--- src/rtl/instruction_fetch_if.sv ---
// Instruction fetch bus bundle: imem req/ack read port and the decode valid/ready port.
interface instruction_fetch_if;
  logic        imem_req_po;
  logic [15:0] imem_addr_po;
  logic        imem_ack_pi;
  logic [15:0] imem_data_pi;
  logic        instr_valid_po;
  logic [15:0] instr_po;
  logic [15:0] instr_pc_po;
  logic        instr_ready_pi;

  modport master (
    output imem_req_po, imem_addr_po, instr_valid_po, instr_po, instr_pc_po,
    input  imem_ack_pi, imem_data_pi, instr_ready_pi
  );

  modport slave (
    input  imem_req_po, imem_addr_po, instr_valid_po, instr_po, instr_pc_po,
    output imem_ack_pi, imem_data_pi, instr_ready_pi
  );
endinterface

--- src/rtl/instruction_fetch.sv ---
// Fetch stage: issues one imem read at a time for the current PC, buffers results in a
// 2-entry queue for decode, and gates the PC clock enable on issue or redirect.
module instruction_fetch (
  input  logic                clk_pi,
  input  logic                reset_pi,
  input  logic [15:0]         pc_pi,
  input  logic                flush_pi,
  output logic                pc_clk_en_po,
  instruction_fetch_if.master fetch_if
);

  localparam logic [1:0] StIdle = 2'd0;
  localparam logic [1:0] StWait = 2'd1;
  localparam logic [1:0] StDrop = 2'd2;

  logic [1:0]  state_q, state_d;
  logic        req_q, req_d;
  logic [15:0] addr_q, addr_d;
  logic [15:0] instr_q [2];
  logic [15:0] ipc_q   [2];
  logic        head_q, head_d;
  logic [1:0]  count_q, count_d;
  logic        issue, push, pop, tail;

  always_comb begin
    issue = (state_q == StIdle) && !flush_pi && (count_q != 2'd2);
    push  = (state_q == StWait) && fetch_if.imem_ack_pi && !flush_pi;
    pop   = (count_q != 2'd0) && fetch_if.instr_ready_pi && !flush_pi;
    tail  = head_q ^ count_q[0];
  end

  always_comb begin
    state_d = state_q;
    req_d   = req_q;
    addr_d  = addr_q;
    case (state_q)
      StIdle: begin
        if (issue) begin
          state_d = StWait;
          req_d   = 1'b1;
          addr_d  = pc_pi;
        end
      end
      StWait: begin
        if (fetch_if.imem_ack_pi) begin
          state_d = StIdle;
          req_d   = 1'b0;
        end else if (flush_pi) begin
          // Requests are never withdrawn; wait out the ack and discard it.
          state_d = StDrop;
        end
      end
      StDrop: begin
        if (fetch_if.imem_ack_pi) begin
          state_d = StIdle;
          req_d   = 1'b0;
        end
      end
      default: begin
        state_d = StIdle;
        req_d   = 1'b0;
      end
    endcase
  end

  always_comb begin
    head_d  = head_q;
    count_d = count_q;
    if (flush_pi) begin
      head_d  = 1'b0;
      count_d = 2'd0;
    end else begin
      head_d = head_q ^ pop;
      case ({push, pop})
        2'b10:   count_d = count_q + 2'd1;
        2'b01:   count_d = count_q - 2'd1;
        default: count_d = count_q;
      endcase
    end
  end

  always_ff @(posedge clk_pi or posedge reset_pi) begin
    if (reset_pi) begin
      state_q    <= StIdle;
      req_q      <= 1'b0;
      addr_q     <= 16'h0000;
      head_q     <= 1'b0;
      count_q    <= 2'd0;
      instr_q[0] <= 16'h0000;
      instr_q[1] <= 16'h0000;
      ipc_q[0]   <= 16'h0000;
      ipc_q[1]   <= 16'h0000;
    end else begin
      state_q <= state_d;
      req_q   <= req_d;
      addr_q  <= addr_d;
      head_q  <= head_d;
      count_q <= count_d;
      if (push) begin
        instr_q[tail] <= fetch_if.imem_data_pi;
        ipc_q[tail]   <= addr_q;
      end
    end
  end

  assign pc_clk_en_po            = !reset_pi && (flush_pi || issue);
  assign fetch_if.imem_req_po    = req_q;
  assign fetch_if.imem_addr_po   = addr_q;
  assign fetch_if.instr_valid_po = (count_q != 2'd0);
  assign fetch_if.instr_po       = instr_q[head_q];
  assign fetch_if.instr_pc_po    = ipc_q[head_q];

endmodule
--- src/flat_wrapper.sv ---
// flat-port wrapper written by rule: the top's interface ports become plain ports
module instruction_fetch_flat 
  (clk_pi, reset_pi, pc_pi, flush_pi, pc_clk_en_po, fetch_if_imem_req_po, fetch_if_imem_addr_po, fetch_if_instr_valid_po, fetch_if_instr_po, fetch_if_instr_pc_po, fetch_if_imem_ack_pi, fetch_if_imem_data_pi, fetch_if_instr_ready_pi);
  instruction_fetch_if fetch_if_i ();
  input  logic clk_pi;
  input  logic reset_pi;
  input  logic [15:0] pc_pi;
  input  logic flush_pi;
  output logic pc_clk_en_po;
  output wire logic [$bits(fetch_if_i.imem_req_po)-1:0] fetch_if_imem_req_po;
  output wire logic [$bits(fetch_if_i.imem_addr_po)-1:0] fetch_if_imem_addr_po;
  output wire logic [$bits(fetch_if_i.instr_valid_po)-1:0] fetch_if_instr_valid_po;
  output wire logic [$bits(fetch_if_i.instr_po)-1:0] fetch_if_instr_po;
  output wire logic [$bits(fetch_if_i.instr_pc_po)-1:0] fetch_if_instr_pc_po;
  input wire logic [$bits(fetch_if_i.imem_ack_pi)-1:0] fetch_if_imem_ack_pi;
  input wire logic [$bits(fetch_if_i.imem_data_pi)-1:0] fetch_if_imem_data_pi;
  input wire logic [$bits(fetch_if_i.instr_ready_pi)-1:0] fetch_if_instr_ready_pi;
  assign fetch_if_imem_req_po = fetch_if_i.imem_req_po;
  assign fetch_if_imem_addr_po = fetch_if_i.imem_addr_po;
  assign fetch_if_instr_valid_po = fetch_if_i.instr_valid_po;
  assign fetch_if_instr_po = fetch_if_i.instr_po;
  assign fetch_if_instr_pc_po = fetch_if_i.instr_pc_po;
  assign fetch_if_i.imem_ack_pi = fetch_if_imem_ack_pi;
  assign fetch_if_i.imem_data_pi = fetch_if_imem_data_pi;
  assign fetch_if_i.instr_ready_pi = fetch_if_instr_ready_pi;
  instruction_fetch u_core (.clk_pi(clk_pi), .reset_pi(reset_pi), .pc_pi(pc_pi), .flush_pi(flush_pi), .pc_clk_en_po(pc_clk_en_po), .fetch_if(fetch_if_i));
endmodule
--- config.mk ---
export PLATFORM = asap7
export DESIGN_NAME = instruction_fetch_flat
export DESIGN_NICKNAME = d
export VERILOG_FILES = /design/src/rtl/instruction_fetch_if.sv /design/src/rtl/instruction_fetch.sv /design/src/flat_wrapper.sv
export SDC_FILE = /design/constraint.sdc
export NUM_CORES = 1
export LEC_CHECK = 0
export ABC_CLOCK_PERIOD_IN_PS = 384
export BUFFER_PORTS_ARGS = -buffer_cell BUFx2_ASAP7_75t_R
export CORE_MARGIN = 1.2
export CORE_UTILIZATION = 55
export CORNER = BC
export DETAILED_ROUTE_END_ITERATION = 8
export PLACE_DENSITY = 0.88
export SLEW_MARGIN = 30
export SYNTH_ARGS = -nofsm -noshare
export SYNTH_HDL_FRONTEND = slang
export SYNTH_SLANG_ARGS = --single-unit
--- constraint.sdc ---
# times in ps, capacitances in fF
create_clock -name clk_pi -period 384 [get_ports clk_pi]
set_input_delay 76.8 -clock clk_pi [delete_from_list [all_inputs] [get_ports clk_pi]]
set_output_delay 76.8 -clock clk_pi [all_outputs]
set_load 2 [all_outputs]
==> metrics, run 1 <==
status completed; CP endpoint kind output pin; fmax 3198 MHz; clock buffer depth 2; Routed WL per cell 1.722 µm; grt total ovfl 0; max incr delay on CP 70 ps; via count 4,213; area of the core 108.6 µm²; first-pass GRT wire length 1874 µm; Slowest-stage cell, CP DFFASRHQNx1; final period utilization 0.8143; crit path cell chain BUFx3 > NAND2x1 > OA21x2 > BUFx2; Clock Sinks 86; Hold WC Path Type primary input to register; clk slew on worst S/H paths 29 ps; crit-path max FO 40; Reg-to-Reg Start u_core.count_q[0]; clk_skew 4.091 ps; CTS H-tree lvls 3; Req. time, crit path 307 ps; most common cell after layout, fill and taps aside OA21x2; IO Port Bufs 87; slew of the pin with the lowest slew margin 163.7 ps; First DRT Iteration DRCs 119; Via-to-Cell Ratio 6.326; die footprint 170.5 µm²; Synth cell types 25; count of final hold-check violations 0; number of I/O pins 88; cell area after synthesis 62.48 µm²; MaxCap Viol Count 0; Total Neg Setup Slack 0 ps; Final Setup Violations 0; Hold-fix buffers, CTS 0; TritonRoute pass-1 iters 4; Synth Register Bits 86; GP Congestion 0.5632; Setup crit start u_core.head_q; P per Cell Area 17,270 mW/mm²; CP Class register to output pin; max_slew headroom 0.4885; Max Slew Vio Count 0; Routed WL 1147 µm; largest net degree at the start of global routing 47; Hold Crit Start pc_pi[2]; synthesized area per cell 0.1473 µm²; Chip Height 13.06 µm; M4 WL post-DR 152 µm; Most used DFF post-synth DFFASRHQNx1; row count 38; Die W 13.06 µm; Post-DP HPWL 817.9 µm; unrepaired setup endpoints after global routing false; proportion of layout cells with a drive suffix above 1 0.4390; CP top delay family flip-flops; WP buf/inv 2; vias in the first global route 3,878; clock root buffer master BUFx2; Reg-to-Reg End u_core.ipc_q[30]; DR WL M3 531 µm; Skew-Pair Late Insertion Delay 48 ps; asr flop ratio synth 1.000; ANT cells 0; Lkg Pwr 36.73 nW; Setup Buffers After CTS 0; R2R depth 5; Worst Setup EP fetch_if_instr_po[9]; Post-Syn Instances 424; crit start category register; DRC viols 0; worst reg2reg setup slack 110 ps; total chip power 1.274 mW; antenna-violating nets left 0; CTS tree done; area grow syn2layout 18.13%; Initial Utilization 0.5753; hold_ws 39.80 ps; Nets 623; total track usage 0.08517; M2 Routed Length 423 µm; crit path DAT 236 ps; post-cts resize count 0; Ys Warns 1; CP Depth 4; Max VDD drop 0.008200 V; Seq/Total Area, Yosys 0.5218; Final min period 312.7 ps; number of buffers created by CTS 9; most frequent cells in the layout 114 x OA21x2, 100 x BUFx2, 86 x DFFASRHQNx1, 86 x TIEHIx1, 83 x NAND2x1
cells in the mapped netlist (2+ instances only):
library cell | count | area [µm²]
OA21x2 | 114 | 11.63
INVx1 | 55 | 2.406
AND3x1 | 4 | 0.3499
OR4x1 | 2 | 0.2041
BUFx6f | 2 | 0.2916
AND2x2 | 2 | 0.1750
AOI21x1 | 2 | 0.2333
AO21x1 | 3 | 0.2624
OAI21x1 | 3 | 0.3499
BUFx3 | 4 | 0.3499
OR2x2 | 32 | 2.799
DFFASRHQNx1 | 86 | 32.60
NAND2x1 | 83 | 7.261
OR5x1 | 2 | 0.2333
BUFx2 | 17 | 1.239
BUFx12f | 3 | 0.7873
OR3x1 | 2 | 0.1750
layer usage:
metal,up-vias,track usage
M6,0,0
M1,1572,-
M5,2,0.02149
M4,56,0.03462
M2,2282,0.2064
M7,-,0
M3,301,0.1588
cells by family after synthesis:
| group | after synthesis | share of synthesized area |
|---|---|---|
| flops | 86 | 0.5218 |
| other cells | 1 | 0.0007001 |
| simple gates | 129 | 0.1823 |
| compound gates | 124 | 0.2063 |
| buf+inv | 81 | 0.08121 |
| xor+xnor | 2 | 0.005601 |
| fa+ha+maj | 1 | 0.002100 |
state kept, by name, indices dropped and copies added, names as in the netlist:
signal	count
u_core.fetch_if.imem_req_po	1
u_core.ipc_q	32
u_core.state_q	2
u_core.fetch_if.imem_addr_po	16
u_core.instr_q	32
u_core.head_q	1
u_core.count_q	2
stage by stage:
| step | instances | worst slack [ps] | area, µm² | utilization |
|---|---|---|---|---|
| after detailed placement | 651 | 121.8 | 72.61 | 0.6686 |
| final | 666 | 71.29 | 73.80 | 0.6796 |
| after global routing | 666 | 60.79 | 73.80 | 0.6796 |
| after CTS | 666 | 72.51 | 73.80 | 0.6796 |
| after global placement | 651 | 126.4 | 72.61 | 0.6686 |
| after floorplan | 509 | 150.9 | 66.19 | - |
power breakdown:
group	switching, mW	total (mW)	internal (mW)
clock network	0.107	0.164	0.0575
logic	0.233	0.531	0.298
registers	0.0814	0.579	0.497
total	0.421	1.27	0.853
final cells by class:
cell class,instances,area [µm²]
sequential,86,32.60
fill,578,34.79
multi-input combinational,256,24.77
tie,86,3.762
timing repair buffer,92,6.838
inverter,55,2.420
clock inverter,1,0.07290
clock buffer,14,1.123
tap,76,2.216
how the worst min path moves through the flow:
stage | end | slack [ps] | depth (start not counted)
after detailed placement | u_core.fetch_if.imem_req_po | 39 | 1
after global routing | u_core.fetch_if.imem_addr_po[3] | 36 | 2
final | u_core.fetch_if.imem_addr_po[2] | 40 | 2
after CTS | u_core.fetch_if.imem_req_po | 39 | 1
after floorplan | u_core.fetch_if.imem_req_po | 37 | 1
after global placement | u_core.fetch_if.imem_req_po | 38 | 1
Power figures use the tool's default switching activity.
==> run 2, diff against run 1 <==
--- a/config.mk
+++ b/config.mk
@@ -5,7 +5,7 @@
 export SDC_FILE = /design/constraint.sdc
 export NUM_CORES = 1
 export LEC_CHECK = 0
-export ABC_CLOCK_PERIOD_IN_PS = 384
+export ABC_CLOCK_PERIOD_IN_PS = 320
 export BUFFER_PORTS_ARGS = -buffer_cell BUFx2_ASAP7_75t_R
 export CORE_MARGIN = 1.2
 export CORE_UTILIZATION = 55
==> constraint.sdc (replaced) <==
# times in ps, capacitances in fF
create_clock -name clk_pi -period 320 [get_ports clk_pi]
set_input_delay 64 -clock clk_pi [delete_from_list [all_inputs] [get_ports clk_pi]]
set_output_delay 64 -clock clk_pi [all_outputs]
set_load 2 [all_outputs]
==> run 2 against run 1 <==
Clock power up 41%. Sequential power up 20%. Non-clock buffer count unchanged. Utilization up 0.36 points. Die area unchanged. Combinational power up 20%. Design area up 0.53%. Global-route usage down 0.24 points. Total power up 23%. Sequential share of layout area down 0.23 points.
==> metrics, run 2 (synthesis results as in run 1) <==
status completed; Reg-to-Reg End u_core.ipc_q[18]; M3 Usage GRT 0.1584; fmax 3414 MHz; Finished Cell Area 74.20 µm²; GRT Max-Usage Layer M2; Hold-fix buffers, CTS 0; most frequent cells in the layout 114 x OA21x2, 96 x BUFx2, 86 x DFFASRHQNx1, 86 x TIEHIx1, 83 x NAND2x1; Total Neg Setup Slack 0 ps; area of placed instances 72.73 µm²; DRC viols 0; vias in the first global route 3,871; clk_skew 4.222 ps; Lkg Pwr 37.40 nW; clock root buffer master BUFx2; CTS H-tree lvls 3; via count 4,209; Routed WL per cell 1.695 µm; Setup Buffers After CTS 0; grt total ovfl 0; Hold Path Depth 2; Post-DP HPWL 794.2 µm; ANT cells 0; largest net degree at the start of global routing 65; Max Slew Vio Count 0; Final min period 292.9 ps; CP endpoint kind output pin; Hold WC Path Type primary input to register; Clock Sinks 86; clk slew on worst S/H paths 29 ps; worst reg2reg setup slack 59 ps; Nets 623; total chip power 1.563 mW; slew of the pin with the lowest slew margin 146.5 ps; MaxCap Viol Count 0; Via-to-Cell Ratio 6.329; count of final hold-check violations 0; number of buffers created by CTS 9; total track usage 0.08281; GR Layer Usage M4 0.03486; GP Congestion 0.5570; max_slew headroom 0.5423; CP Class register to output pin; Chip Height 13.06 µm; Max VDD drop 0.007298 V; Min-Delay Endpoint u_core.fetch_if.imem_addr_po[9]; Skew-Pair Late Insertion Delay 48 ps; IO Port Bufs 87; P per Cell Area 21,060 mW/mm²; area of the core 108.6 µm²; Die W 13.06 µm; crit-path max FO 58; CTS tree done; first-pass GRT wire length 1825 µm; area grow syn2layout 18.76%; row count 38; TritonRoute pass-1 iters 4; hold_ws 26.94 ps; number of I/O pins 88; crit path DAT 229 ps; grt M2 use 0.1902; Routed WL 1127 µm; post-cts resize count 0; Reg-to-Reg Start u_core.count_q[0]; Final Setup Violations 0; Hold Crit Start pc_pi[9]; clock buffer depth 2; most common cell after layout, fill and taps aside OA21x2; Initial Utilization 0.5753; pre-CTS setup slack 84.17 ps; final period utilization 0.9154; R2R depth 5; crit start category register; antenna-violating nets left 0; proportion of layout cells with a drive suffix above 1 0.4380; First DRT Iteration DRCs 164; die footprint 170.5 µm²; post-route setup slack 27.07 ps; unrepaired setup endpoints after global routing false; Req. time, crit path 256 ps
run 2: area by class of cell:
cell class,count,area (µm²)
fill,557,34.39
sequential,86,32.60
tap,76,2.216
inverter,55,2.420
tie,86,3.762
clock buffer,12,1.298
multi-input combinational,256,24.77
clock inverter,2,0.1750
timing repair buffer,92,6.955
run 2: worst max path at each step:
stage	start	to	slack, ps
floorplan	reset_pi	u_core.count_q[0]	100
global placement	u_core.count_q[0]	u_core.instr_q[5]	89
detailed placement	u_core.count_q[0]	u_core.instr_q[11]	84
CTS	u_core.head_q	fetch_if_instr_po[14]	62
global route	u_core.head_q	fetch_if_instr_pc_po[15]	34
finish	u_core.head_q	fetch_if_instr_po[10]	27
run 2: layer usage:
metal / vias up / wire length [µm]
M7: - / 0
M2: 2279 / 405
M4: 58 / 148
M5: 0 / 41
M1: 1572 / -
M6: 0 / 0
M3: 300 / 532
run 2: report_power, final:
group / switching (mW) / internal, mW
clock network: 0.133 / 0.0984
logic: 0.281 / 0.358
registers: 0.0951 / 0.597
total: 0.509 / 1.05
run 2: worst max-delay path, stage by stage, from the launching register on:
cell         delay, ps
DFFASRHQNx1         49
BUFx6f              24
NAND2x1             30
OA21x2              20
BUFx2               16
run 2: stage by stage:
stage	cells	util
6_report	665	0.6833
3_3_place_gp	651	0.6697
3_5_place_dp	651	0.6697
4_1_cts	665	0.6833
5_1_grt	665	0.6833
2_1_floorplan	509	-
==> run 3, diff against run 2 <==
--- a/config.mk
+++ b/config.mk
@@ -7,11 +7,13 @@
 export LEC_CHECK = 0
 export ABC_CLOCK_PERIOD_IN_PS = 320
 export BUFFER_PORTS_ARGS = -buffer_cell BUFx2_ASAP7_75t_R
+export CELL_PAD_IN_SITES_DETAIL_PLACEMENT = 1
+export CELL_PAD_IN_SITES_GLOBAL_PLACEMENT = 1
 export CORE_MARGIN = 1.2
-export CORE_UTILIZATION = 55
+export CORE_UTILIZATION = 45
 export CORNER = BC
 export DETAILED_ROUTE_END_ITERATION = 8
-export PLACE_DENSITY = 0.88
+export PLACE_DENSITY = 0.89
 export SLEW_MARGIN = 30
 export SYNTH_ARGS = -nofsm -noshare
 export SYNTH_HDL_FRONTEND = slang
==> run 3 against run 2 <==
Critical endpoint is now fetch_if_instr_po[13]. Clock power is 17% higher. Clock skew is 1.5 ps lower. First-iteration DRC count is 41% lower. Design area is 0.88% higher. Count of clock-buffer cells in the layout is 2 higher.
==> metrics, run 3 (synthesis results as in run 1) <==
total chip power 1.607 mW; crit start category register; Clock Sinks 86; P_int 1.093 mW; area of the core 136.0 µm²; number of I/O pins 88; Initial Utilization 0.4592; max_slew headroom 0.4496; first-pass GRT wire length 1978 µm; Lkg Pwr 37.63 nW; Net Sw Frac 0.3195; ANT cells 0; grt M2 use 0.1704; number of buffers created by CTS 9; Net Switching 0.5133 mW; DR WL M3 599 µm; crit path cell chain BUFx6f > NAND2x1 > OA21x2 > BUFx2; CP top delay family flip-flops; Reg-to-Reg Start u_core.count_q[0]; clock buffer depth 2; TritonRoute pass-1 iters 3; Slowest-stage cell, CP DFFASRHQNx1; status completed; antenna-violating nets left 0; Clock Power Share 0.170; WP buf/inv 2; Via-to-Cell Ratio 6.129; clk_skew 2.756 ps; clock root buffer master BUFx4; unrepaired setup endpoints after global routing false; Setup Buffers After CTS 0; Nets 623; M2 Routed Length 474 µm; Req. time, crit path 256 ps; IO Port Bufs 87; Total Neg Setup Slack 0 ps; Gate power share 0.398; total track usage 0.07795; Skew-Pair Late Insertion Delay 48 ps; CP endpoint kind output pin; grt total ovfl 0; GP Congestion 0.5327; crit-path max FO 64; post-cts resize count 0; CTS tree done; via count 4,149; Post-DP HPWL 875.9 µm; MaxCap Viol Count 0; Hold WC Path Type primary input to asynchronous set/reset pin; proportion of layout cells with a drive suffix above 1 0.4399; CP Class register to output pin; fmax 3385 MHz; Max VDD drop 0.006800 V; most frequent cells in the layout 114 x OA21x2, 88 x BUFx2, 86 x DFFASRHQNx1, 86 x TIEHIx1, 83 x NAND2x1; area grow syn2layout 19.81%; post-route setup slack 24.59 ps; crit path DAT 231 ps; Hold-fix buffers, CTS 0; CTS H-tree lvls 3; Die W 14.18 µm; DRC viols 0; Chip Height 14.18 µm; die footprint 201.1 µm²; M4 WL post-DR 99 µm; Final min period 295.4 ps; max incr delay on CP 65 ps; Reg-to-Reg End u_core.instr_q[16]; vias in the first global route 3,994; count of final hold-check violations 0; hold_ws 20.40 ps; Routed WL per cell 1.827 µm; worst reg2reg setup slack 41 ps; Routed WL 1237 µm; Max Slew Vio Count 0; most common cell after layout, fill and taps aside OA21x2; final period utilization 0.9232; pre-CTS setup slack 83.86 ps; First DRT Iteration DRCs 97; GRT Max-Usage Layer M2; clk slew on worst S/H paths 19 ps; largest net degree at the start of global routing 65; M3 Usage GRT 0.1532; R2R depth 5; Reg power frac 0.433; GR Layer Usage M4 0.02447; P per Cell Area 21,470 mW/mm²; Final Setup Violations 0; row count 43; slew of the pin with the lowest slew margin 176.1 ps
run 3: per-layer routing:
metal / part of all wire / vias to the layer above
M7: 0 / -
M6: 0 / 0
M5: 0.052 / 0
M4: 0.080 / 64
M3: 0.48 / 217
M2: 0.38 / 2294
M1: - / 1574
run 3: final cells by class:
| type | count | area (µm²) |
|---|---|---|
| Fill cell | 969 | 61.19 |
| Timing Repair Buffer | 92 | 6.896 |
| Multi-Input combinational cell | 256 | 24.77 |
| Inverter | 55 | 2.420 |
| Tie cell | 86 | 3.762 |
| Clock inverter | 2 | 0.1458 |
| Clock buffer | 14 | 1.750 |
| Sequential cell | 86 | 32.60 |
| Tap cell | 86 | 2.508 |
run 3: through the flow:
stage          utilization  area, µm²  cells
2_1_floorplan            -      66.19    509
3_3_place_gp        0.5363      72.96    661
3_5_place_dp        0.5363      72.96    661
4_1_cts             0.5502      74.85    677
5_1_grt             0.5502      74.85    677
6_report            0.5502      74.85    677
run 3: worst max path at each step:
stage	from	end	slack (ps)	cells past startpoint
after global routing	u_core.head_q	fetch_if_instr_po[13]	17	4
after global placement	flush_pi	u_core.instr_q[11]	85	5
after floorplan	reset_pi	u_core.count_q[0]	100	1
final	u_core.head_q	fetch_if_instr_po[13]	25	4
after detailed placement	flush_pi	u_core.instr_q[5]	84	5
after CTS	u_core.head_q	fetch_if_instr_po[4]	34	4
run 3: power groups by stage:
stage          sequential, mW  clock, mW  combinational, mW
5_1_grt                 0.704      0.288              0.671
3_3_place_gp            0.704          0              0.631
2_1_floorplan           0.697          0              0.501
3_5_place_dp            0.707          0              0.640
4_1_cts                 0.696      0.276              0.644
6_report                0.696      0.272              0.639
